This run uses the IHP SG13G2 PDK with a modified .lib file. The gates' delay, capacitance and power values were changed, so the results differ from those of the original IHP SG13G2. The other PDK files (.lef, .gds, wire RC) are unchanged.

===== src/rtl/dec8_conv_sched_pkg.sv =====
// Shared types and constants for the 8-digit BCD conversion scheduler.
package dec8_conv_sched_pkg;

  typedef enum logic [2:0] {
    S_IDLE  = 3'd0,
    S_START = 3'd1,
    S_ARM   = 3'd2,
    S_BUSY  = 3'd3,
    S_DONE  = 3'd4
  } state_t;

  localparam logic [31:0] DEC8_MAX = 32'd99_999_999;
  localparam logic [31:0] ERR_CODE = 32'h9999_9999;

  // Largest channel count addressable by the 3-bit channel index.
  localparam int unsigned CH_MAX = 8;

endpackage


===== src/rtl/dec8_conv_sched_rr_arb.sv =====
// NCH-wide combinational round-robin arbiter: search begins one past i_last.
module rr_arb #(
  parameter int unsigned NCH = 4
) (
  input  logic [NCH-1:0] i_req,
  input  logic [2:0]     i_last,
  output logic [NCH-1:0] o_gnt,
  output logic [2:0]     o_gnt_idx,
  output logic           o_gnt_vld
);

  logic [2:0] w_c;

  always_comb begin
    o_gnt     = '0;
    o_gnt_idx = '0;
    o_gnt_vld = 1'b0;
    w_c       = '0;
    for (int unsigned k = 1; k <= NCH; k++) begin
      w_c = 3'((32'(i_last) + k) % NCH);
      // Masked reduction avoids a variable bit-select narrower than the index.
      if (!o_gnt_vld && (|(i_req & (NCH'(1) << w_c)))) begin
        o_gnt     = NCH'(1) << w_c;
        o_gnt_idx = w_c;
        o_gnt_vld = 1'b1;
      end
    end
  end

endmodule


===== src/rtl/dec8_conv_sched.sv =====
// Round-robin scheduler sharing one serial binary-to-BCD converter among NCH requesters.
// Optional watchdog on the converter run: define SCHED_TIMEOUT_EN.
module dec8_conv_sched
  import dec8_conv_sched_pkg::*;
#(
  parameter int unsigned NCH = 4,
  parameter int unsigned DW  = 27,
  parameter int unsigned TMO = 255
) (
  input  logic              clk,
  input  logic              rst_n,
  input  logic [NCH-1:0]    req,
  input  logic [NCH*DW-1:0] din,
  output logic [NCH-1:0]    ack,
  output logic [31:0]       dout,
  output logic              dout_vld,
  output logic [2:0]        dout_ch,
  output logic              dout_err,
  output logic              busy,
  output logic              conv_st,
  output logic [DW-1:0]     conv_din,
  input  logic [3:0]        conv_ptr,
  input  logic [31:0]       conv_ddec
);

  if (NCH < 2 || NCH > CH_MAX || DW < 1 || DW > 32 || TMO < 1 || TMO > 255) begin : g_bad_cfg
    $error("dec8_conv_sched: parameter out of range");
  end

  state_t            r_state;
  logic [2:0]        r_rr;
  logic [2:0]        r_grant;
  logic [NCH-1:0]    r_gnt_oh;
  logic [31:0]       r_dout;
  logic [2:0]        r_dout_ch;
  logic              r_dout_err;
  logic [DW-1:0]     r_conv_din;

  logic [NCH-1:0]    w_gnt;
  logic [2:0]        w_gnt_idx;
  logic              w_gnt_vld;
  logic [DW-1:0]     w_opnd;
  logic              w_oor;
  logic              w_wd_hit;

  rr_arb #(.NCH(NCH)) u_arb (
    .i_req     (req),
    .i_last    (r_rr),
    .o_gnt     (w_gnt),
    .o_gnt_idx (w_gnt_idx),
    .o_gnt_vld (w_gnt_vld)
  );

  always_comb begin
    w_opnd = '0;
    for (int unsigned i = 0; i < NCH; i++) begin
      if (w_gnt_idx == 3'(i)) w_opnd = din[i*DW +: DW];
    end
  end

  assign w_oor = 32'(w_opnd) > DEC8_MAX;

`ifdef SCHED_TIMEOUT_EN
  logic [7:0] r_wd;

  always_ff @(posedge clk or negedge rst_n) begin
    if (!rst_n) begin
      r_wd <= '0;
    end else if (r_state == S_START) begin
      r_wd <= '0;
    end else if (r_state == S_ARM || r_state == S_BUSY) begin
      r_wd <= r_wd + 8'd1;
    end
  end

  // Fires on the TMO-th clock spent in ARM/BUSY.
  assign w_wd_hit = (r_state == S_ARM || r_state == S_BUSY) && (r_wd == 8'(TMO - 1));
`else
  assign w_wd_hit = 1'b0;
`endif

  always_ff @(posedge clk or negedge rst_n) begin
    if (!rst_n) begin
      r_state    <= S_IDLE;
      r_rr       <= 3'(NCH - 1);
      r_grant    <= '0;
      r_gnt_oh   <= '0;
      r_dout     <= '0;
      r_dout_ch  <= '0;
      r_dout_err <= 1'b0;
      r_conv_din <= '0;
    end else begin
      case (r_state)
        S_IDLE: begin
          if (w_gnt_vld) begin
            r_grant    <= w_gnt_idx;
            r_gnt_oh   <= w_gnt;
            r_rr       <= w_gnt_idx;
            r_conv_din <= w_opnd;
            if (w_oor) begin
              r_dout     <= ERR_CODE;
              r_dout_ch  <= w_gnt_idx;
              r_dout_err <= 1'b1;
              r_state    <= S_DONE;
            end else begin
              r_state <= S_START;
            end
          end
        end
        S_START: r_state <= S_ARM;
        S_ARM: begin
          if (w_wd_hit) begin
            r_dout     <= '0;
            r_dout_ch  <= r_grant;
            r_dout_err <= 1'b1;
            r_state    <= S_DONE;
          end else begin
            r_state <= S_BUSY;
          end
        end
        S_BUSY: begin
          if (conv_ptr == 4'd0) begin
            r_dout     <= conv_ddec;
            r_dout_ch  <= r_grant;
            r_dout_err <= 1'b0;
            r_state    <= S_DONE;
          end else if (w_wd_hit) begin
            r_dout     <= '0;
            r_dout_ch  <= r_grant;
            r_dout_err <= 1'b1;
            r_state    <= S_DONE;
          end
        end
        S_DONE:  r_state <= S_IDLE;
        default: r_state <= S_IDLE;
      endcase
    end
  end

  // Result registers are loaded on entry to DONE so they are valid with the pulse.
  assign dout     = r_dout;
  assign dout_ch  = r_dout_ch;
  assign dout_err = r_dout_err;
  assign dout_vld = (r_state == S_DONE);
  assign ack      = (r_state == S_DONE) ? r_gnt_oh : '0;
  assign busy     = (r_state != S_IDLE);
  assign conv_st  = (r_state == S_START);
  assign conv_din = r_conv_din;

endmodule


===== config.mk =====
export PLATFORM = ihp-sg13g2
export DESIGN_NAME = dec8_conv_sched
export DESIGN_NICKNAME = d
export VERILOG_FILES = /design/src/rtl/dec8_conv_sched_pkg.sv /design/src/rtl/dec8_conv_sched_rr_arb.sv /design/src/rtl/dec8_conv_sched.sv
export SDC_FILE = /design/constraint.sdc
export NUM_CORES = 1
export LEC_CHECK = 0
export BUFFER_PORTS_ARGS = -buffer_cell sg13g2_buf_1
export CORE_UTILIZATION = 30
export CTS_BUF_LIST = sg13g2_buf_16
export CTS_CLUSTER_SIZE = 4
export DETAILED_ROUTE_END_ITERATION = 12
export LIB_FILES = /design/modified/sg13g2_stdcell_typ_1p20V_25C.lib
export PLACE_DENSITY_LB_ADDON = 0.3
export SYNTH_ARGS = -nofsm -noshare
export SYNTH_HDL_FRONTEND = slang
export SYNTH_SLANG_ARGS = --single-unit

===== constraint.sdc =====
create_clock -name clk -period 2.5 [get_ports clk]
set_input_delay 0.125 -clock clk [delete_from_list [all_inputs] [get_ports clk]]
set_output_delay 0.125 -clock clk [all_outputs]
set_load 0.005 [all_outputs]

===== ihp-sg13g2_excerpts/config.mk =====
# Excerpt of ihp-sg13g2/config.mk
# The design's config.mk overrides what is set with ?=.
export DONT_USE_CELLS += \
sg13g2_lgcp_1 \
sg13g2_sighold \
sg13g2_slgcp_1 \
sg13g2_dfrbp_2
export IO_PLACER_V ?= Metal2
export IO_PLACER_H ?= Metal3
export MIN_ROUTING_LAYER    ?= Metal2
export MAX_ROUTING_LAYER    ?= Metal5

===== ihp-sg13g2_excerpts/tech.lef =====
# Excerpt of ihp-sg13g2/lef/sg13g2_tech.lef
LAYER Metal1
  TYPE ROUTING ;
  DIRECTION HORIZONTAL ;
  PITCH 0.42 ;
  WIDTH 0.16 ;
END Metal1
LAYER Metal2
  TYPE ROUTING ;
  DIRECTION VERTICAL ;
  PITCH 0.48 ;
  WIDTH 0.20 ;
END Metal2
LAYER Metal3
  TYPE ROUTING ;
  DIRECTION HORIZONTAL ;
  PITCH 0.42 ;
  WIDTH 0.20 ;
END Metal3
LAYER Metal4
  TYPE ROUTING ;
  DIRECTION VERTICAL ;
  PITCH 0.48 ;
  WIDTH 0.20 ;
END Metal4
LAYER Metal5
  TYPE ROUTING ;
  DIRECTION HORIZONTAL ;
  PITCH 0.42 ;
  WIDTH 0.20 ;
END Metal5
# Excerpt of ihp-sg13g2/lef/sg13g2_stdcell.lef
SITE CoreSite
  CLASS CORE ;
  SIZE 0.48 BY 3.78 ;
END CoreSite

===== ihp-sg13g2_excerpts/setRC.tcl =====
# Excerpt of ihp-sg13g2/setRC.tcl
# kohm/um and pF/um, for estimates until the routed wires are extracted.
set_layer_rc -layer Metal2 -resistance 2.53519E-03 -capacitance 1.69121E-04
set_layer_rc -layer Metal3 -resistance 1.54329E-03 -capacitance 1.82832E-04
set_layer_rc -layer Metal4 -resistance 6.31424E-04 -capacitance 1.66454E-04
set_layer_rc -layer Metal5 -resistance 6.84051E-04 -capacitance 8.57431E-05
set_wire_rc -signal -resistance 2.07259E-03 -capacitance 1.73072E-04
set_wire_rc -clock -resistance 2.48603E-03 -capacitance 1.44812E-04

===== ihp-sg13g2_excerpts/modified/cells.lib =====
/* Modified .lib (not the original IHP SG13G2 values) */
/* An excerpt, not the whole library; the values are the modified ones that the flow read. Cells:
   for some kinds of gate, the type with the most instances after synthesis of the first run. Some
   cells of the worst setup path after layout of the first run are included. Delay tables are given
   for some arcs of that path, cut to the rows and columns near its slews and loads. Of an arc's
   conditions, only those that set its delay on the path are kept. Further tables are examples, with
   their first few index points only. Everything else is left out. */
/* /design/modified/sg13g2_stdcell_typ_1p20V_25C.lib (modified) */
library (sg13g2_stdcell_typ_1p20V_25C) {
  delay_model : table_lookup;
  capacitive_load_unit (1,pf);
  leakage_power_unit : "1pW";
  time_unit : "1ns";
  voltage_unit : "1V";
  nom_voltage : 1.2;
  power_lut_template (POWER_7x7ds1) {
    variable_1 : input_transition_time;
    variable_2 : total_output_net_capacitance;
  }
  lu_table_template (TIMING_DELAY_7x7ds1) {
    variable_1 : input_net_transition;
    variable_2 : total_output_net_capacitance;
  }
  power_lut_template (passive_POWER_7x1ds1) {
    variable_1 : input_transition_time;
  }
  cell (sg13g2_a21o_1) {
    area : 12.7008;
    cell_leakage_power : 400.489;
    pin (X) {
      direction : "output";
      function : "((A1*A2)+B1)";
      internal_power () {
        related_pin : "B1";
        rise_power (POWER_7x7ds1) {
          index_1 ("0.0186, 0.0966, 0.174");
          index_2 ("0.001, 0.0234, 0.039");
          values ( \
            "0.00675532, 0.00720511, 0.00720666", \
            "0.0063705, 0.00675223, 0.00689717", \
            "0.00637815, 0.00663237, 0.00664915" \
          );
        }
      }
    }
    pin (A1) {
      direction : "input";
      capacitance : 0.00252735;
      rise_capacitance : 0.00252028;
      fall_capacitance : 0.00253443;
    }
    pin (A2) {
      direction : "input";
      capacitance : 0.00261083;
      rise_capacitance : 0.00265179;
      fall_capacitance : 0.00256985;
    }
    pin (B1) {
      direction : "input";
      capacitance : 0.00244742;
      rise_capacitance : 0.00250724;
      fall_capacitance : 0.0023876;
    }
  }
  cell (sg13g2_a221oi_1) {
    area : 14.5152;
    pin (Y) {
      direction : "output";
      function : "!((A1*A2)+(B1*B2)+C1)";
      timing () {
        related_pin : "A1";
        timing_sense : negative_unate;
        timing_type : combinational;
        when : "(A2 * B1 * !B2 * !C1)";
        cell_rise (TIMING_DELAY_7x7ds1) {
          index_1 ("0.0186, 0.0966, 0.174");
          index_2 ("0.001, 0.0234, 0.039");
          values ( \
            "0.0982468, 0.282762, 0.409327", \
            "0.124326, 0.310776, 0.437656", \
            "0.142426, 0.331893, 0.459042" \
          );
        }
      }
    }
    pin (A1) {
      direction : "input";
      capacitance : 0.00275889;
      rise_capacitance : 0.00273536;
      fall_capacitance : 0.00278242;
    }
    pin (A2) {
      direction : "input";
      capacitance : 0.0027923;
      rise_capacitance : 0.00283721;
      fall_capacitance : 0.0027474;
    }
    pin (B1) {
      direction : "input";
      capacitance : 0.00271981;
      rise_capacitance : 0.00271208;
      fall_capacitance : 0.00272755;
    }
    pin (B2) {
      direction : "input";
      capacitance : 0.00280915;
      rise_capacitance : 0.00286928;
      fall_capacitance : 0.00274902;
    }
    pin (C1) {
      direction : "input";
      capacitance : 0.00265599;
      rise_capacitance : 0.00272803;
      fall_capacitance : 0.00258394;
    }
  }
  cell (sg13g2_and2_1) {
    area : 9.072;
    cell_leakage_power : 352.282;
    pin (X) {
      direction : "output";
      function : "(A*B)";
      timing () {
        related_pin : "A";
        timing_sense : positive_unate;
        timing_type : combinational;
        cell_rise (TIMING_DELAY_7x7ds1) {
          index_1 ("0.0186, 0.0966, 0.174");
          index_2 ("0.001, 0.0234, 0.039");
          values ( \
            "0.051712, 0.105364, 0.139452", \
            "0.07682, 0.131231, 0.16526", \
            "0.0932966, 0.148352, 0.182557" \
          );
        }
      }
    }
    pin (A) {
      direction : "input";
      capacitance : 0.00221203;
      rise_capacitance : 0.0022136;
      fall_capacitance : 0.00221044;
    }
    pin (B) {
      direction : "input";
      capacitance : 0.00220642;
      rise_capacitance : 0.00225286;
      fall_capacitance : 0.00215998;
    }
  }
  cell (sg13g2_buf_1) {
    area : 7.2576;
    cell_leakage_power : 163.269;
    pin (X) {
      direction : "output";
      function : "A";
    }
    pin (A) {
      direction : "input";
      capacitance : 0.00233129;
      rise_capacitance : 0.00236151;
      fall_capacitance : 0.00230107;
    }
  }
  cell (sg13g2_buf_2) {
    area : 9.072;
    pin (X) {
      direction : "output";
      function : "A";
      timing () {
        related_pin : "A";
        timing_sense : positive_unate;
        timing_type : combinational;
        cell_rise (TIMING_DELAY_7x7ds1) {
          index_1 ("0.0186, 0.0966");
          index_2 ("0.001, 0.0468, 0.078, 0.1296");
          values ( \
            "0.0695247, 0.15649, 0.210759, 0.299978", \
            "0.11595, 0.204257, 0.258466, 0.347623" \
          );
        }
      }
    }
    pin (A) {
      direction : "input";
      capacitance : 0.00269784;
      rise_capacitance : 0.00274289;
      fall_capacitance : 0.00265279;
    }
  }
  cell (sg13g2_dfrbpq_1) {
    area : 48.9888;
    cell_leakage_power : 796.405;
    pin (Q) {
      direction : "output";
      function : "IQ";
      timing () {
        related_pin : "CLK";
        timing_sense : non_unate;
        timing_type : rising_edge;
        cell_fall (TIMING_DELAY_7x7ds1) {
          index_1 ("0.0186, 0.0966, 0.174");
          index_2 ("0.001, 0.0234, 0.039");
          values ( \
            "0.180513, 0.244668, 0.285165", \
            "0.224516, 0.288818, 0.329476", \
            "0.254097, 0.318365, 0.358978" \
          );
        }
      }
    }
    pin (CLK) {
      direction : "input";
      capacitance : 0.0026312;
      rise_capacitance : 0.00282088;
      fall_capacitance : 0.00240989;
      internal_power () {
        rise_power (passive_POWER_7x1ds1) {
          index_1 ("0.0186, 0.0966");
          values ( \
            "0.0145818, 0.0140719" \
          );
        }
      }
    }
    pin (D) {
      direction : "input";
      capacitance : 0.00134864;
      rise_capacitance : 0.00133905;
      fall_capacitance : 0.00135823;
    }
    pin (RESET_B) {
      direction : "input";
      capacitance : 0.00483233;
      rise_capacitance : 0.00484176;
      fall_capacitance : 0.00482446;
    }
    ff (IQ,IQN) {
      clear : "RESET_B'";
      clocked_on : "CLK";
      next_state : "D";
    }
  }
  cell (sg13g2_inv_1) {
    area : 5.4432;
    cell_leakage_power : 143.017;
    pin (Y) {
      direction : "output";
      function : "!(A)";
      timing () {
        related_pin : "A";
        timing_sense : negative_unate;
        timing_type : combinational;
        cell_rise (TIMING_DELAY_7x7ds1) {
          index_1 ("0.0186, 0.0966, 0.174");
          index_2 ("0.001, 0.0234");
          values ( \
            "0.0160405, 0.0662196", \
            "0.0310701, 0.0993556", \
            "0.0385783, 0.125603" \
          );
        }
      }
    }
    pin (A) {
      direction : "input";
      capacitance : 0.00278143;
      rise_capacitance : 0.00283162;
      fall_capacitance : 0.00273124;
    }
  }
  cell (sg13g2_mux2_1) {
    area : 18.144;
    pin (X) {
      direction : "output";
      function : "(!S*A0)+(S*A1)";
      timing () {
        related_pin : "S";
        timing_sense : negative_unate;
        timing_type : combinational;
        when : "(A0 * !A1)";
        cell_rise (TIMING_DELAY_7x7ds1) {
          index_1 ("0.0966, 0.174, 0.3294");
          index_2 ("0.001, 0.0234");
          values ( \
            "0.15184, 0.222573", \
            "0.172964, 0.243671", \
            "0.202947, 0.273719" \
          );
        }
      }
    }
    pin (A0) {
      direction : "input";
      capacitance : 0.00264152;
      rise_capacitance : 0.00268186;
      fall_capacitance : 0.00260118;
    }
    pin (A1) {
      direction : "input";
      capacitance : 0.00274038;
      rise_capacitance : 0.00278056;
      fall_capacitance : 0.0027002;
    }
    pin (S) {
      direction : "input";
      capacitance : 0.00479779;
      rise_capacitance : 0.00484176;
      fall_capacitance : 0.00475383;
    }
  }
  cell (sg13g2_mux4_1) {
    area : 38.1024;
    cell_leakage_power : 544.021;
    pin (X) {
      direction : "output";
      function : "(A0*(!S0*!S1))+(A1*(S0*!S1))+(A2*(!S0*S1))+(A3*(S0*S1))";
      internal_power () {
        related_pin : "S1";
        rise_power (POWER_7x7ds1) {
          index_1 ("0.0186, 0.0966, 0.174");
          index_2 ("0.001, 0.0234");
          values ( \
            "0.00951868, 0.00990166", \
            "0.00989423, 0.0103581", \
            "0.0102423, 0.0105932" \
          );
        }
      }
    }
    pin (A0) {
      direction : "input";
      capacitance : 0.00264328;
      rise_capacitance : 0.00268459;
      fall_capacitance : 0.00260197;
    }
    pin (A1) {
      direction : "input";
      capacitance : 0.00262175;
      rise_capacitance : 0.00266052;
      fall_capacitance : 0.00258299;
    }
    pin (A2) {
      direction : "input";
      capacitance : 0.002642;
      rise_capacitance : 0.00268166;
      fall_capacitance : 0.00260233;
    }
    pin (A3) {
      direction : "input";
      capacitance : 0.00270067;
      rise_capacitance : 0.00273922;
      fall_capacitance : 0.00266211;
    }
    pin (S0) {
      direction : "input";
      capacitance : 0.00783634;
      rise_capacitance : 0.00933913;
      fall_capacitance : 0.00633355;
    }
    pin (S1) {
      direction : "input";
      capacitance : 0.00476715;
      rise_capacitance : 0.00481964;
      fall_capacitance : 0.00471466;
    }
  }
  cell (sg13g2_nand2_1) {
    area : 7.2576;
    cell_leakage_power : 136.493;
    pin (Y) {
      direction : "output";
      function : "!(A*B)";
      timing () {
        related_pin : "A";
        timing_sense : negative_unate;
        timing_type : combinational;
        cell_rise (TIMING_DELAY_7x7ds1) {
          index_1 ("0.0186, 0.0966");
          index_2 ("0.001, 0.0234, 0.039");
          values ( \
            "0.0145395, 0.0555906, 0.0832614", \
            "0.0279716, 0.0828883, 0.111546" \
          );
        }
      }
    }
    pin (A) {
      direction : "input";
      capacitance : 0.00282821;
      rise_capacitance : 0.00286909;
      fall_capacitance : 0.00278734;
    }
    pin (B) {
      direction : "input";
      capacitance : 0.00291856;
      rise_capacitance : 0.00303411;
      fall_capacitance : 0.002803;
    }
  }
  cell (sg13g2_nor2_1) {
    area : 7.2576;
    cell_leakage_power : 112.776;
    pin (Y) {
      direction : "output";
      function : "!(A+B)";
    }
    pin (A) {
      direction : "input";
      capacitance : 0.0031319;
      rise_capacitance : 0.00310255;
      fall_capacitance : 0.00316126;
    }
    pin (B) {
      direction : "input";
      capacitance : 0.00300663;
      rise_capacitance : 0.00308255;
      fall_capacitance : 0.0029307;
    }
  }
  cell (sg13g2_nor3_2) {
    area : 16.3296;
    pin (Y) {
      direction : "output";
      function : "!(A+B+C)";
      timing () {
        related_pin : "B";
        timing_sense : negative_unate;
        timing_type : combinational;
        cell_rise (TIMING_DELAY_7x7ds1) {
          index_1 ("0.0186, 0.0966");
          index_2 ("0.001, 0.0468");
          values ( \
            "0.0446413, 0.185883", \
            "0.0615781, 0.205957" \
          );
        }
      }
    }
    pin (A) {
      direction : "input";
      capacitance : 0.00593248;
      rise_capacitance : 0.00586473;
      fall_capacitance : 0.00600023;
    }
    pin (B) {
      direction : "input";
      capacitance : 0.00592435;
      rise_capacitance : 0.00592265;
      fall_capacitance : 0.00592604;
    }
    pin (C) {
      direction : "input";
      capacitance : 0.00573901;
      rise_capacitance : 0.00591544;
      fall_capacitance : 0.00556256;
    }
  }
  cell (sg13g2_o21ai_1) {
    area : 9.072;
    cell_leakage_power : 236.817;
    pin (Y) {
      direction : "output";
      function : "!((A1+A2)*B1)";
      timing () {
        related_pin : "B1";
        timing_sense : negative_unate;
        timing_type : combinational;
        when : "(!A1 * A2)";
        cell_rise (TIMING_DELAY_7x7ds1) {
          index_1 ("0.0186, 0.0966");
          index_2 ("0.001, 0.0234, 0.039");
          values ( \
            "0.0251628, 0.0997085, 0.149905", \
            "0.0479923, 0.141366, 0.192654" \
          );
        }
      }
    }
    pin (A1) {
      direction : "input";
      capacitance : 0.00279839;
      rise_capacitance : 0.00287527;
      fall_capacitance : 0.0027215;
    }
    pin (A2) {
      direction : "input";
      capacitance : 0.0027727;
      rise_capacitance : 0.00292786;
      fall_capacitance : 0.00261754;
    }
    pin (B1) {
      direction : "input";
      capacitance : 0.00266399;
      rise_capacitance : 0.00273868;
      fall_capacitance : 0.0025893;
    }
  }
  cell (sg13g2_or2_1) {
    area : 9.072;
    cell_leakage_power : 271.152;
    pin (X) {
      direction : "output";
      function : "(A+B)";
      timing () {
        related_pin : "A";
        timing_sense : positive_unate;
        timing_type : combinational;
        cell_rise (TIMING_DELAY_7x7ds1) {
          index_1 ("0.0186, 0.0966, 0.174");
          index_2 ("0.001, 0.0234, 0.039");
          values ( \
            "0.0383294, 0.0831919, 0.112726", \
            "0.0636007, 0.108819, 0.13839", \
            "0.079898, 0.125708, 0.15525" \
          );
        }
      }
    }
    pin (A) {
      direction : "input";
      capacitance : 0.00271563;
      rise_capacitance : 0.00270523;
      fall_capacitance : 0.00272601;
    }
    pin (B) {
      direction : "input";
      capacitance : 0.00252683;
      rise_capacitance : 0.00258386;
      fall_capacitance : 0.0024698;
    }
  }
  cell (sg13g2_tielo) {
    area : 7.2576;
    cell_leakage_power : 149.248;
    pin (L_LO) {
      direction : "output";
      function : "0";
    }
  }
}

The following results are with the modified .lib, not the original.
# Use of the excerpt's cells after synthesis of the first run
synth_cells_by_type:
  columns: ["cell_type", "n", "area_um2"]
  rows:
  - ["dfrbpq_1", 73, 3576.2]
  - ["mux4_1", 27, 1028.8]
  - ["inv_1", 27, 147.0]
  - ["mux2_1", 26, 471.7]
  - ["nor2_1", 24, 174.2]
  - ["a21o_1", 23, 292.1]
  - ["and2_1", 23, 208.7]
  - ["buf_1", 17, 123.4]
  - ["nand2_1", 8, 58.1]
  - ["o21ai_1", 7, 63.5]
  - ["a221oi_1", 5, 72.6]
  - ["buf_2", 4, 36.3]
  - ["or2_1", 4, 36.3]
  - ["nor3_2", 2, 32.7]
  - ["tielo", 1, 7.3]
  - ["other types (14)", 73, 852.0]
  - ["total", 344, 7180.6]

# Slew, load and delay along the final worst setup path of the first run
# With extracted wires. A load is pins plus wire; the timer also models wire resistance, so a delay can differ from the table's value at that load.
layout_path_start:
  kind: "register -> register"
  launch_clk_at_ns: 0.2718
layout_path_arcs:
  columns: ["cell_type", "pins", "edges", "input_wire_delay_ns", "input_transition_ns", "fanout", "load_pF", "cell_delay_ns", "out_arrival_ns"]
  rows:
  - ["dfrbpq_1", "CLK->Q", "rise->fall", 0.0000, 0.0303, 8, 0.0328, 0.2757, 0.5476]
  - ["mux2_1", "S->X", "fall->rise", 0.0001, 0.1240, 1, 0.0063, 0.1760, 0.7237]
  - ["a22oi_1", "B1->Y", "rise->fall", 0.0001, 0.0480, 1, 0.0040, 0.0571, 0.7809]
  - ["o21ai_1", "B1->Y", "fall->rise", 0.0000, 0.0645, 1, 0.0097, 0.0719, 0.8528]
  - ["buf_8", "A->X", "rise->rise", 0.0000, 0.1235, 3, 0.0296, 0.1407, 0.9935]
  - ["buf_2", "A->X", "rise->rise", 0.0015, 0.0399, 6, 0.0489, 0.1728, 1.1678]
  - ["mux4_1", "S0->X", "rise->fall", 0.0007, 0.1318, 2, 0.0110, 0.2874, 1.4559]
  - ["nor3_2", "B->Y", "fall->rise", 0.0001, 0.0635, 2, 0.0116, 0.0876, 1.5436]
  - ["a22oi_1", "B1->Y", "rise->fall", 0.0002, 0.0759, 1, 0.0047, 0.0690, 1.6127]
  - ["a221oi_1", "A1->Y", "fall->rise", 0.0000, 0.0557, 1, 0.0064, 0.1556, 1.7684]
  - ["buf_4", "A->X", "rise->rise", 0.0001, 0.1342, 8, 0.0430, 0.2007, 1.9692]
  - ["buf_1", "A->X", "rise->rise", 0.0011, 0.0755, 2, 0.0086, 0.1194, 2.0897]
  - ["buf_1", "A->X", "rise->rise", 0.0000, 0.0558, 8, 0.0346, 0.2015, 2.2912]
  - ["a21o_1", "A1->X", "rise->rise", 0.0008, 0.1819, 1, 0.0038, 0.1408, 2.4328]
layout_path_end:
  t_arrival_ns: 2.4328
  required_time_ns: 2.6372
  setup_slack_ns: 0.2044

The following results are with the modified .lib, not the original.
==> results of run 1 <==
==> Yosys cell counts <==
| cell type | n |
|---|---|
| sg13g2_mux4_1 | 27 |
| sg13g2_nand3b_1 | 1 |
| sg13g2_a22oi_1 | 21 |
| sg13g2_and2_1 | 23 |
| sg13g2_a221oi_1 | 5 |
| sg13g2_a21oi_1 | 3 |
| sg13g2_nand2b_1 | 4 |
| sg13g2_nor2b_1 | 19 |
| sg13g2_inv_1 | 27 |
| sg13g2_dfrbpq_1 | 73 |
| sg13g2_buf_2 | 4 |
| sg13g2_mux2_1 | 26 |
| sg13g2_nand4_1 | 2 |
| sg13g2_or2_1 | 4 |
| sg13g2_buf_1 | 17 |
| sg13g2_nand3_1 | 3 |
| sg13g2_nor4_1 | 2 |
| sg13g2_buf_4 | 2 |
| sg13g2_nor2_1 | 24 |
| sg13g2_and3_1 | 1 |
| sg13g2_or3_1 | 1 |
| sg13g2_buf_16 | 1 |
| sg13g2_tielo | 1 |
| sg13g2_nor3_2 | 2 |
| sg13g2_buf_8 | 6 |
| sg13g2_a21o_1 | 23 |
| sg13g2_o21ai_1 | 7 |
| sg13g2_nand2_1 | 8 |
| sg13g2_nor3_1 | 7 |
==> worst max-delay path, delay by kind of cell (launching register included) <==
| family | cells | cell delay, ps |
|---|---|---|
| buffers and inverters | 5 | 830 |
| DFF | 1 | 280 |
| and+or+nand+nor | 1 | 90 |
| muxes | 2 | 470 |
| AOI/OAI and AO/OA | 5 | 500 |
==> per-stage QoR <==
stage          setup TNS [ps]  power (mW)  hold slack, ps  cell area [sq um]  setup WS, ps
3_3_place_gp                0        4.79             289               8760           165
6_report                    0        6.40            28.0               9700           204
2_1_floorplan               0        4.29             228               7180           696
3_5_place_dp             -233        4.82             304               8760         -35.7
4_1_cts                     0        6.43            16.5               9580          38.8
5_1_grt                     0        6.65          0.0826               9700          6.27
==> power groups by stage <==
stage               sequential (mW)  clock (mW)  combinational [mW]
finish                         3.19        1.60                1.61
global route                   3.23        1.67                1.74
CTS                            3.20        1.62                1.61
detailed placement             3.21           0                1.60
global placement               3.20           0                1.59
floorplan                      3.18           0                1.11
==> registers in the layout, indices dropped and copies added (netlist names) <==
register  cells
dout         32
dout_err      1
r_grant       2
r_gnt_oh      4
r_rr          2
dout_ch       2
r_state       3
conv_din     27
==> metal layers <==
layer / vias up / routed length, um
Metal1: 1845 / -
Metal2: 1586 / 8980
Metal3: 40 / 9770
Metal4: 0 / 153
Metal5: - / 0
==> logic make-up (layout without fill, tap and decap cells) <==
logic type / count (synthesis) / count (layout) / synth area share (%)
other: 1 / 1 / 0.101
multiplexers: 53 / 53 / 20.9
flip-flops: 73 / 73 / 49.8
buffers and inverters: 57 / 325 / 7.28
AO/OA/AOI/OAI: 59 / 59 / 9.52
AND/OR/NAND/NOR: 101 / 101 / 12.4
==> final cells by class <==
cell class / count / area, sq um / area share, %
Multi-Input combinational cell: 213 / 3080 / 31.7
Inverter: 27 / 147 / 1.51
Clock buffer: 17 / 771 / 7.95
Tie cell: 1 / 7.26 / 0.0748
Timing Repair Buffer: 274 / 2090 / 21.5
Clock inverter: 7 / 38.1 / 0.393
Sequential cell: 73 / 3580 / 36.9
==> how the worst max path moves through the flow <==
stage / to / depth (start not counted) / start / slack, ps
CTS: dout[18] / 11 / r_rr[1] / 40
global placement: dout[22] / 12 / req[3] / 160
global route: dout[18] / 13 / r_rr[1] / 6
detailed placement: dout[18] / 13 / req[3] / -40
finish: dout[18] / 13 / r_rr[1] / 200
floorplan: dout[25] / 13 / r_rr[1] / 700
==> repair_timing <==
item,CTS,global route
setup buffers,0,1
pin swaps,0,1
hold endpoints to repair,0,6
gates resized for setup,2,1
setup endpoints to repair,8,8
hold buffers,0,6
==> tab_implementation.tex, run 1 <==
\begin{tabular}{lr}
\hline
Metric & Value \\
\hline
\multicolumn{2}{l}{\textbf{Run status}} \\
\quad Run status & complete, but fails checks \\
\quad Violated checks & fanout limit \\
\multicolumn{2}{l}{\textbf{Clock tree}} \\
\quad Master cell of the clock root buffer & sg13g2\_buf\_16 \\
\quad Total clock sinks & 73 \\
\quad Number of levels the H-tree was split into & 4 \\
\quad Clock latency of the later-clocked register in the worst-skew pair & 280 ps \\
\quad CTS tree & done \\
\quad Total clock buffers created by CTS & 17 \\
\quad Buffer levels on the longest clock path & 2 \\
\quad Clock-pin slew on the worst setup and hold paths & approximately 30 ps \\
\multicolumn{2}{l}{\textbf{Timing}} \\
\quad Headroom to the max-slew limit & roughly nine tenths \\
\quad Final setup vio count & 0 \\
\quad Fmax & 436 MHz \\
\quad Unrepaired setup endpoints after global routing & false \\
\quad Number of max-fanout violations in the final report & 1 \\
\quad Slew @ Worst Pin & between 200 and 300 ps \\
\quad Time the worst path needs with I/O delays and setup & around 2300 ps \\
\quad Max Clock Skew & 11.2 ps \\
\quad Final clock period utilization by the worst path & between 90 and 100\% \\
\quad Max Slew Vio Count & 0 \\
\quad Fin. Hold Viols & 0 \\
\multicolumn{2}{l}{\textbf{Run}} \\
\quad Reported max-cap violation count & 0 \\
\multicolumn{2}{l}{\textbf{Power and ir drop}} \\
\quad Leak & $\sim$2200 nW \\
\quad Switching power share of the total & about 18\% \\
\quad Internal Dissipation & 5.24 mW \\
\quad Part of the power in registers & 49.9\% \\
\quad Share of total power in the clock network & about a quarter \\
\quad Areal power density over the cells & roughly 660 nW/um\^{}2 \\
\quad Proportion of power drawn by combinational gates & between 20\% and 30\% \\
\quad Max rail drop VDD & about 8 mV \\
\quad Switching power total & approximately 1.2 mW \\
\multicolumn{2}{l}{\textbf{Placed design}} \\
\quad Number of placed instances with taps included & 581 \\
\quad HPWL after detailed placement & approximately 16000 um \\
\quad Port buffer count & 218 \\
\quad GP Congestion & about 0.63 \\
\multicolumn{2}{l}{\textbf{Critical path}} \\
\quad Slowest Stage Delay on Critical Path & roughly 290 ps \\
\quad Kind of launch point of the worst setup path & flop \\
\quad Data arrival, critical path & around 2400 ps \\
\quad Worst R2R Setup Slack & $\sim$200 ps \\
\quad Highest-delay cell along the critical path & sg13g2\_mux4\_1 \\
\quad Reg-to-Reg Start & r\_rr[1] \\
\quad Cell breakdown of the critical path & mux2\_1 -> a22oi\_1 -> o21ai\_1 -> buf\_8 -> buf\_2 -> mux4\_1 -> nor3\_2 -> a22oi\_1 -> a221oi\_1 -> buf\_4 -> buf\_1 -> buf\_1 -> a21o\_1 \\
\quad Critical path class & flop to flop \\
\quad Endpoint of the most critical register-to-register path & dout[18] \\
\quad Largest driver fanout on the critical path & 8 \\
\quad Req. time, crit path & around 2600 ps \\
\quad CP endpoint kind & flop \\
\quad R2R cell count & 13 \\
\multicolumn{2}{l}{\textbf{Cells and area}} \\
\quad Layout fillers & roughly 1.4k \\
\quad Area grow syn2layout & 35.1\% \\
\quad Final Instance Count excl. Fillers & 612 \\
\quad Util after Layout & around two fifths \\
\quad \# nets final & 757 \\
\quad Proportion of layout cells with a drive suffix above 1 & around 4.4\% \\
\quad Commonest cells after routing, fill and taps aside & 260 x sg13g2\_buf\_1, 73 x sg13g2\_dfrbpq\_1, 34 x sg13g2\_inv\_1 \\
\quad Leading cell type in the layout, fill and taps excluded & sg13g2\_buf\_1 \\
\quad Antenna diodes & 0 \\
\multicolumn{2}{l}{\textbf{Route}} \\
\quad Residual DRC & 0 \\
\quad Via-to-Cell Ratio & $\sim$5.7 \\
\quad Wirelength, routed & around 19000 um \\
\quad Antenna Violating Nets Remaining & 0 \\
\quad Number of DRC markers in iteration 0 & 132 \\
\quad Detailed-router iteration count before antenna repair & 4 \\
\quad Via count & $\sim$3.5k \\
\quad Routed wirelength normalized by instance count & 30.9 um \\
\multicolumn{2}{l}{\textbf{Synthesis}} \\
\quad Average size of a mapped cell & between 20 and 25 sq um \\
\quad Library cells used by synthesis & 29 \\
\quad Top post-synthesis cells by area & sg13g2\_dfrbpq\_1 50\%, sg13g2\_mux4\_1 14\%, sg13g2\_mux2\_1 6.6\%, sg13g2\_a21o\_1 4.1\%, sg13g2\_a22oi\_1 3.2\% \\
\quad Cell count after synthesis & between 300 and 400 \\
\quad Warnings from Yosys & 1 \\
\quad Cell taking the most area after synthesis & sg13g2\_dfrbpq\_1 \\
\quad Flip-flop and latch count after synthesis & 73 \\
\quad Syn nets & 494 \\
\quad Syn Std Cell Area & 7180 sq um \\
\quad Area fraction of the dominant cell type after synthesis & 49.8\% \\
\quad Sequential-to-total area share from yosys stat & 49.8\% \\
\multicolumn{2}{l}{\textbf{Floorplanning}} \\
\quad Total Die Area & 36000 sq um \\
\quad Core outline area & approximately 23000 sq um \\
\quad I/O pin count & between 200 and 250 \\
\quad Cell row count & 40 \\
\quad Die height & $\sim$190 um \\
\quad Chip width & about 190 um \\
\quad Effective utilization at floorplan & between 30\% and 40\% \\
\quad Well tap count & 0 \\
\multicolumn{2}{l}{\textbf{Global route}} \\
\quad Pin count of the biggest net entering global routing & 17 \\
\quad Metal2 Track Usage GR & 15.7\% \\
\quad Number of antenna violations at the first check in global routing & 0 \\
\quad Global-route Metal4 utilization & 0\% \\
\quad Metal3 capacity usage during global routing & between 10\% and 20\% \\
\quad Wire length of the first global-routing pass & about 28000 um \\
\quad Global routing's busiest layer & Metal2 \\
\quad Overall overflow remaining after global route & 0 \\
\quad Vias in the first global route & just under 4k \\
\quad Total routing resource utilization after global routing & between 7 and 8\% \\
\multicolumn{2}{l}{\textbf{Worst hold path}} \\
\quad Cell depth of the worst min-delay path & 3 \\
\quad Beginning of the worst hold path & conv\_ddec[11] \\
\quad Class of the tightest hold or removal check & primary input to flop \\
\quad Sink of the worst hold path & dout[11] \\
\hline
\end{tabular}
No activity file was read; power rests on OpenSTA's default activity.
==> run 2: changes to the inputs <==
- ABC_AREA: unset -> 1
The following results are with the modified .lib, not the original.
==> run 2 against run 1 <==
The flow still finishes with violations (fanout limit); synthesized cell count rose by 70%; via count rose by 30%; setup slack improved by 130 ps; clock-buffer cell count did not move.
==> tab_implementation.tex, run 2 <==
\begin{tabular}{lr}
\hline
Metric & Value \\
\hline
\multicolumn{2}{l}{\textbf{Run}} \\
\quad Reported max-cap violation count & 0 \\
\multicolumn{2}{l}{\textbf{Worst hold path}} \\
\quad Class of the tightest hold or removal check & primary input to flop \\
\quad Cell depth of the worst min-delay path & 4 \\
\quad Sink of the worst hold path & dout[31] \\
\quad Beginning of the worst hold path & conv\_ddec[31] \\
\multicolumn{2}{l}{\textbf{Run status}} \\
\quad Run status & complete, but fails checks \\
\quad Violated checks & fanout limit \\
\multicolumn{2}{l}{\textbf{Clock tree}} \\
\quad Clock latency of the later-clocked register in the worst-skew pair & between 200 and 300 ps \\
\quad Master cell of the clock root buffer & sg13g2\_buf\_16 \\
\quad Buffer levels on the longest clock path & 2 \\
\quad CTS-repair resized insts & 0 \\
\quad Total clock buffers created by CTS & 17 \\
\quad Hold-fix buffers at CTS & 15 \\
\quad Total clock sinks & between 70 and 80 \\
\quad Clock-pin slew on the worst setup and hold paths & around 30 ps \\
\quad CTS tree & done \\
\quad Number of levels the H-tree was split into & 4 \\
\quad Buffer count from post-CTS setup fixing & 0 \\
\multicolumn{2}{l}{\textbf{Global route}} \\
\quad Overall overflow remaining after global route & 0 \\
\quad Wire length of the first global-routing pass & $\sim$34000 um \\
\quad Vias in the first global route & a little under 5k \\
\quad Total routing resource utilization after global routing & 7.33\% \\
\quad Number of antenna violations at the first check in global routing & 0 \\
\quad Pin count of the biggest net entering global routing & 17 \\
\multicolumn{2}{l}{\textbf{Timing}} \\
\quad Final setup vio count & 0 \\
\quad Final clock period utilization by the worst path & just under 90\% \\
\quad Number of max-fanout violations in the final report & 1 \\
\quad Max Clock Skew & 2.30 ps \\
\quad Max Slew Vio Count & 0 \\
\quad Time the worst path needs with I/O delays and setup & between 2000 and 2500 ps \\
\quad Headroom to the max-slew limit & 86.9\% \\
\quad Final sum of negative setup slack & 0 ps \\
\quad Unrepaired setup endpoints after global routing & false \\
\quad Fmax & 461 MHz \\
\quad Slew @ Worst Pin & approximately 330 ps \\
\quad Fin. Hold Viols & 0 \\
\multicolumn{2}{l}{\textbf{Cells and area}} \\
\quad Largest register FFs & 32 \\
\quad Commonest cells after routing, fill and taps aside & 275 x sg13g2\_buf\_1, 150 x sg13g2\_nand2\_1, 73 x sg13g2\_dfrbpq\_1 \\
\quad Antenna diodes & 0 \\
\quad Layout fillers & approximately 1.8k \\
\quad Combined area of the multi-input logic cells & 4040 sq um \\
\quad Area grow syn2layout & 29.9\% \\
\quad Area used by sequential logic in the layout & roughly 3600 sq um \\
\quad Proportion of layout cells with a drive suffix above 1 & 11.3\% \\
\quad Leading cell type in the layout, fill and taps excluded & sg13g2\_buf\_1 \\
\quad \# nets final & approximately 1k \\
\multicolumn{2}{l}{\textbf{Synthesis}} \\
\quad Flip-flop and latch count after synthesis & 73 \\
\quad Syn Std Cell Area & about 8400 sq um \\
\quad Most numerous cell in the Yosys netlist & sg13g2\_nand2\_1 \\
\quad Top post-synthesis cells by area & sg13g2\_dfrbpq\_1 43\%, sg13g2\_nand2\_1 13\%, sg13g2\_nand2\_2 8.8\%, sg13g2\_nand3\_1 6.3\%, sg13g2\_nand4\_1 3.4\% \\
\quad Cell taking the most area after synthesis & sg13g2\_dfrbpq\_1 \\
\quad Syn nets & $\sim$730 \\
\quad Warnings from Yosys & 1 \\
\quad Average size of a mapped cell & 14.4 sq um \\
\quad Sequential-to-total area share from yosys stat & 42.6\% \\
\quad Most common flop cell mapped by yosys & sg13g2\_dfrbpq\_1 \\
\quad Library cells used by synthesis & 27 \\
\quad Cell count after synthesis & approximately 580 \\
\quad List of most frequent post-synthesis cells & 150 x sg13g2\_nand2\_1, 73 x sg13g2\_dfrbpq\_1, 68 x sg13g2\_nand2\_2, 58 x sg13g2\_nand3\_1, 35 x sg13g2\_nor2\_1 \\
\quad Area fraction of the dominant cell type after synthesis & between 40\% and 50\% \\
\multicolumn{2}{l}{\textbf{Floorplanning}} \\
\quad Total Die Area & 40900 sq um \\
\quad Core outline area & around 27000 sq um \\
\quad I/O pin count & 220 \\
\quad Chip width & around 200 um \\
\quad Die height & just over 200 um \\
\quad Cell row count & 43 \\
\quad Effective utilization at floorplan & 31.0\% \\
\quad Well tap count & 0 \\
\multicolumn{2}{l}{\textbf{Route}} \\
\quad Routed wirelength normalized by instance count & 25.4 um \\
\quad Residual DRC & 0 \\
\quad Metal3 Wirelength & $\sim$12000 um \\
\quad Wirelength, routed & about 22000 um \\
\quad Routed Metal4 length & 205 um \\
\quad Via count & between 4k and 5k \\
\quad Via-to-Cell Ratio & approximately 5.2 \\
\quad Metal2 Wirelength & 10200 um \\
\quad Highest layer used for signal routing & Metal4 \\
\quad Number of DRC markers in iteration 0 & between 150 and 200 \\
\quad Antenna Violating Nets Remaining & 0 \\
\quad Detailed-router iteration count before antenna repair & 4 \\
\multicolumn{2}{l}{\textbf{Placed design}} \\
\quad Port buffer count & between 200 and 250 \\
\quad GP Congestion & $\sim$0.63 \\
\quad HPWL after detailed placement & 18600 um \\
\multicolumn{2}{l}{\textbf{Critical path}} \\
\quad Endpoint of the most critical register-to-register path & dout[22] \\
\quad R2R cell count & 23 \\
\quad Reg-to-Reg Start & r\_rr[0] \\
\quad Data arrival, critical path & roughly 2300 ps \\
\quad Critical path class & flop to flop \\
\quad Worst R2R Setup Slack & between 300 and 400 ps \\
\quad CP endpoint kind & flop \\
\quad Largest driver fanout on the critical path & 8 \\
\quad Kind of launch point of the worst setup path & flop \\
\quad Req. time, crit path & 2650 ps \\
\hline
\end{tabular}
==> run 2: changes by cell type in the layout (fill, tap and decap cells not counted), sizes merged, moves of 20 or more <==
cell,previous run,this run
a21o,23,0
a22oi,21,1
and2,23,0
mux4,27,0
nand2,8,218
nand2b,4,24
nand3,3,58
nand4,2,26
==> run 2: worst max path at each step <==
stage                       to    start  cells past startpoint  slack, ps
floorplan             dout[10]  r_rr[0]                     24        840
global placement      dout[20]  r_rr[0]                     22        370
detailed placement    dout[20]  r_rr[0]                     22        320
CTS                   dout[27]  r_rr[0]                     22        320
global route        dout_ch[1]  r_rr[1]                     22         70
finish                dout[22]  r_rr[0]                     23        330
==> run 2: final cells by class <==
type / instances / area share [%]
clock inverters: 7 / 0.350
flip-flops and latches: 73 / 32.8
repair buffers: 291 / 20.7
tie cells: 1 / 0.0666
inverters: 35 / 1.88
multi-input cells: 444 / 37.1
clock buffers: 17 / 7.08
==> run 2: worst max-delay path: stages, from the launching register on <==
cell             delay [ps]
sg13g2_dfrbpq_1         280
sg13g2_buf_1            230
sg13g2_nand3_1          110
sg13g2_nand4_1           60
sg13g2_nor2_1            30
sg13g2_nor2_1            40
sg13g2_nand2_1           40
sg13g2_nand2_2           60
sg13g2_buf_1            200
sg13g2_buf_1            150
sg13g2_nand3_1           70
sg13g2_nand2_1           30
sg13g2_inv_1             20
sg13g2_nand2_1           30
sg13g2_nand3_1           50
sg13g2_nor2_1            70
sg13g2_nand2_1           40
sg13g2_nand2_1           40
sg13g2_nand3_1           50
sg13g2_nand2_2           50
sg13g2_nand2_2           70
sg13g2_buf_1            250
sg13g2_nand2_2           40
sg13g2_nand2_2           20
==> run 2: stage by stage <==
step	hold slack, ps	utilization (%)	instances	instance area [sq um]	setup slack [ps]
floorplan	210	-	584	8390	842
global placement	276	36.3	828	9830	368
detailed placement	282	36.3	828	9830	323
CTS	0.734	40.2	867	10900	316
global route	26.0	40.3	868	10900	65.7
finish	46.2	40.3	868	10900	331
==> run 2: logic make-up after synthesis <==
| logic type | count (synthesis) | synth area share [%] |
|---|---|---|
| AO/OA/AOI/OAI | 27 | 3.07 |
| buffers and inverters | 66 | 9.12 |
| flip-flops | 73 | 42.6 |
| multiplexers | 15 | 3.24 |
| other | 1 | 0.0865 |
| AND/OR/NAND/NOR | 402 | 41.9 |
==> run 2: per-layer routing <==
| metal | up-vias | global-route usage (%) |
|---|---|---|
| Metal5 | - | 0 |
| Metal4 | 0 | 0 |
| Metal3 | 52 | 13.5 |
| Metal2 | 1955 | 16.0 |
| Metal1 | 2515 | - |
Power of run 2 is left out: the tool's default activity adds up to more than one toggle a clock period on the data nets, which glitch-free logic cannot reach.
==> run 3: changes to the inputs <==
- CORE_MARGIN: unset -> 24
- clock period: 2.5 -> 1.9 ns (I/O delays scaled with it)
The following results are with the modified .lib, not the original.
==> run 3 against run 2 <==
The flow still finishes with violations (fanout limit); wire length up 9.6%; first-iteration DRC count down 22%; critical endpoint is now dout[27]; cell count up 3.7%; highest routed layer unchanged; largest cell class unchanged.
==> tab_implementation.tex, run 3 (synthesis gave the netlist of run 2 again) <==
\begin{tabular}{lr}
\hline
Metric & Value \\
\hline
\multicolumn{2}{l}{\textbf{Run status}} \\
\quad Run status & complete, but fails checks \\
\quad Violated checks & fanout limit \\
\multicolumn{2}{l}{\textbf{Placed design}} \\
\quad GP Congestion & between 0.6 and 0.7 \\
\quad Placement-stage cell area & between 10000 and 15000 sq um \\
\quad Port buffer count & between 200 and 250 \\
\quad HPWL after detailed placement & a little over 20000 um \\
\multicolumn{2}{l}{\textbf{Floorplanning}} \\
\quad Effective utilization at floorplan & between 30\% and 40\% \\
\quad Total Die Area & $\sim$46000 sq um \\
\quad Cell row count & 43 \\
\quad Core outline area & 27200 sq um \\
\quad Chip width & approximately 220 um \\
\quad Well tap count & 0 \\
\quad I/O pin count & 220 \\
\quad Die height & between 200 and 250 um \\
\multicolumn{2}{l}{\textbf{Route}} \\
\quad Number of DRC markers in iteration 0 & 143 \\
\quad Wirelength, routed & approximately 24000 um \\
\quad Via count & 4660 \\
\quad Residual DRC & 0 \\
\quad Metal2 Wirelength & 10900 um \\
\quad Antenna Violating Nets Remaining & 0 \\
\quad Routed wirelength normalized by instance count & around 27 um \\
\quad Via-to-Cell Ratio & about 5.2 \\
\quad Routed Metal4 length & 156 um \\
\quad Detailed-router iteration count before antenna repair & 4 \\
\quad Metal3 Wirelength & 13200 um \\
\multicolumn{2}{l}{\textbf{Critical path}} \\
\quad Req. time, crit path & roughly 2000 ps \\
\quad Largest driver fanout on the critical path & 8 \\
\quad Critical path class & flop to flop \\
\quad Kind of launch point of the worst setup path & flop \\
\quad Data arrival, critical path & slightly below 2000 ps \\
\quad CP endpoint kind & flop \\
\multicolumn{2}{l}{\textbf{Timing}} \\
\quad Fmax & between 500 and 600 MHz \\
\quad Headroom to the max-slew limit & between 80\% and 90\% \\
\quad Unrepaired setup endpoints after global routing & true \\
\quad Time the worst path needs with I/O delays and setup & around 1800 ps \\
\quad Slew @ Worst Pin & 316 ps \\
\quad Fin. Hold Viols & 0 \\
\quad Number of max-fanout violations in the final report & 1 \\
\quad Final setup vio count & 0 \\
\quad Max Clock Skew & 4.37 ps \\
\quad Max Slew Vio Count & 0 \\
\quad Final clock period utilization by the worst path & a little over nine tenths \\
\multicolumn{2}{l}{\textbf{Clock tree}} \\
\quad CTS tree & done \\
\quad Number of levels the H-tree was split into & 4 \\
\quad Master cell of the clock root buffer & sg13g2\_buf\_16 \\
\quad Total clock sinks & 73 \\
\quad Clock latency of the later-clocked register in the worst-skew pair & 280 ps \\
\quad Total clock buffers created by CTS & 17 \\
\quad Clock-pin slew on the worst setup and hold paths & 30 ps \\
\quad Buffer levels on the longest clock path & 2 \\
\multicolumn{2}{l}{\textbf{Global route}} \\
\quad Vias in the first global route & 5045 \\
\quad Number of antenna violations at the first check in global routing & 0 \\
\quad Overall overflow remaining after global route & 0 \\
\quad Total routing resource utilization after global routing & under 10\% \\
\quad Pin count of the biggest net entering global routing & 17 \\
\quad Wire length of the first global-routing pass & $\sim$35000 um \\
\multicolumn{2}{l}{\textbf{Cells and area}} \\
\quad Commonest cells after routing, fill and taps aside & 277 x sg13g2\_buf\_1, 130 x sg13g2\_nand2\_1, 88 x sg13g2\_nand2\_2 \\
\quad Proportion of layout cells with a drive suffix above 1 & 17.6\% \\
\quad Leading cell type in the layout, fill and taps excluded & sg13g2\_buf\_1 \\
\quad Area grow syn2layout & 37.5\% \\
\quad Antenna diodes & 0 \\
\quad Largest register FFs & 32 \\
\quad Layout fillers & $\sim$1.7k \\
\quad Final Instance Area & around 12000 sq um \\
\quad \# nets final & 1045 \\
\multicolumn{2}{l}{\textbf{Worst hold path}} \\
\quad Class of the tightest hold or removal check & primary input to flop \\
\multicolumn{2}{l}{\textbf{Run}} \\
\quad Reported max-cap violation count & 0 \\
\hline
\end{tabular}
-- run 3: cell type report --
type	count	area [sq um]	area share [%]
sequential	73	3580	31.0
tie	1	7.26	0.0629
clock inverter	7	38.1	0.330
inverter	35	205	1.78
clock buffer	17	771	6.68
multi-input combinational	444	4180	36.2
timing repair buffer	323	2760	23.9
-- run 3: repair_timing --
item / 4_1_cts / 5_1_grt
hold endpoints to repair: 22 / 0
endpoints found under the setup margin: 31 / 36
gates resized for setup: 3 / 49
pin swaps: 0 / 12
hold buffers: 22 / 0
setup buffers: 0 / 15
-- run 3: critical path, cell delays in order (launching register included) --
cell and delay [ps]:
sg13g2_dfrbpq_2 280, sg13g2_buf_1 130, sg13g2_nand3_1 50, sg13g2_nand2_1 30, sg13g2_inv_1 20, sg13g2_nand2b_1 40
sg13g2_nand4_1 100, sg13g2_nand2_1 40, sg13g2_nand2_2 110, sg13g2_inv_4 50, sg13g2_nor2_2 50, sg13g2_buf_1 90
sg13g2_nand2_1 20, sg13g2_nand4_1 100, sg13g2_nand2b_1 50, sg13g2_nand2_1 30, sg13g2_nor2_1 50, sg13g2_nand2_2 40
sg13g2_nand3_1 30, sg13g2_nand2_2 60, sg13g2_nand2_2 70, sg13g2_buf_4 170, sg13g2_nand2_2 40, sg13g2_nand2_2 20
-- run 3: layer usage --
layer | up-vias | GRT usage (%) | part of all wire (%)
Metal1 | 2575 | - | -
Metal2 | 2051 | 14.1 | 45
Metal3 | 34 | 13.4 | 54
Metal4 | 0 | 0 | 0.65
Metal5 | - | 0 | 0
-- run 3: worst paths after layout --
kind                       cells past startpoint  slack, ps     startpoint        to
hold / removal                                 4         20  conv_ddec[20]  dout[20]
max in group asynchronous                      4       1110          rst_n  dout[20]
min in group asynchronous                      2        230          rst_n   r_rr[1]
setup / recovery                              23         70        r_rr[0]  dout[27]
hold reg to reg                                2        290       dout[14]  dout[14]
setup reg to reg                              23         70        r_rr[0]  dout[27]
-- run 3: stage by stage --
stage / util (%) / setup WS [ps] / std cells / hold WS [ps] / setup TNS (ps)
after CTS: 41.3 / 6.78 / 885 / 0.553 / 0
after global placement: 37.0 / 22.3 / 839 / 253 / 0
after global routing: 42.5 / -89.4 / 900 / 8.97 / -2520
after detailed placement: 37.0 / -20.5 / 839 / 256 / -289
final: 42.5 / 66.6 / 900 / 20.8 / 0
after floorplan: - / 242 / 584 / 180 / 0
Power of run 3 is left out for the same reason.
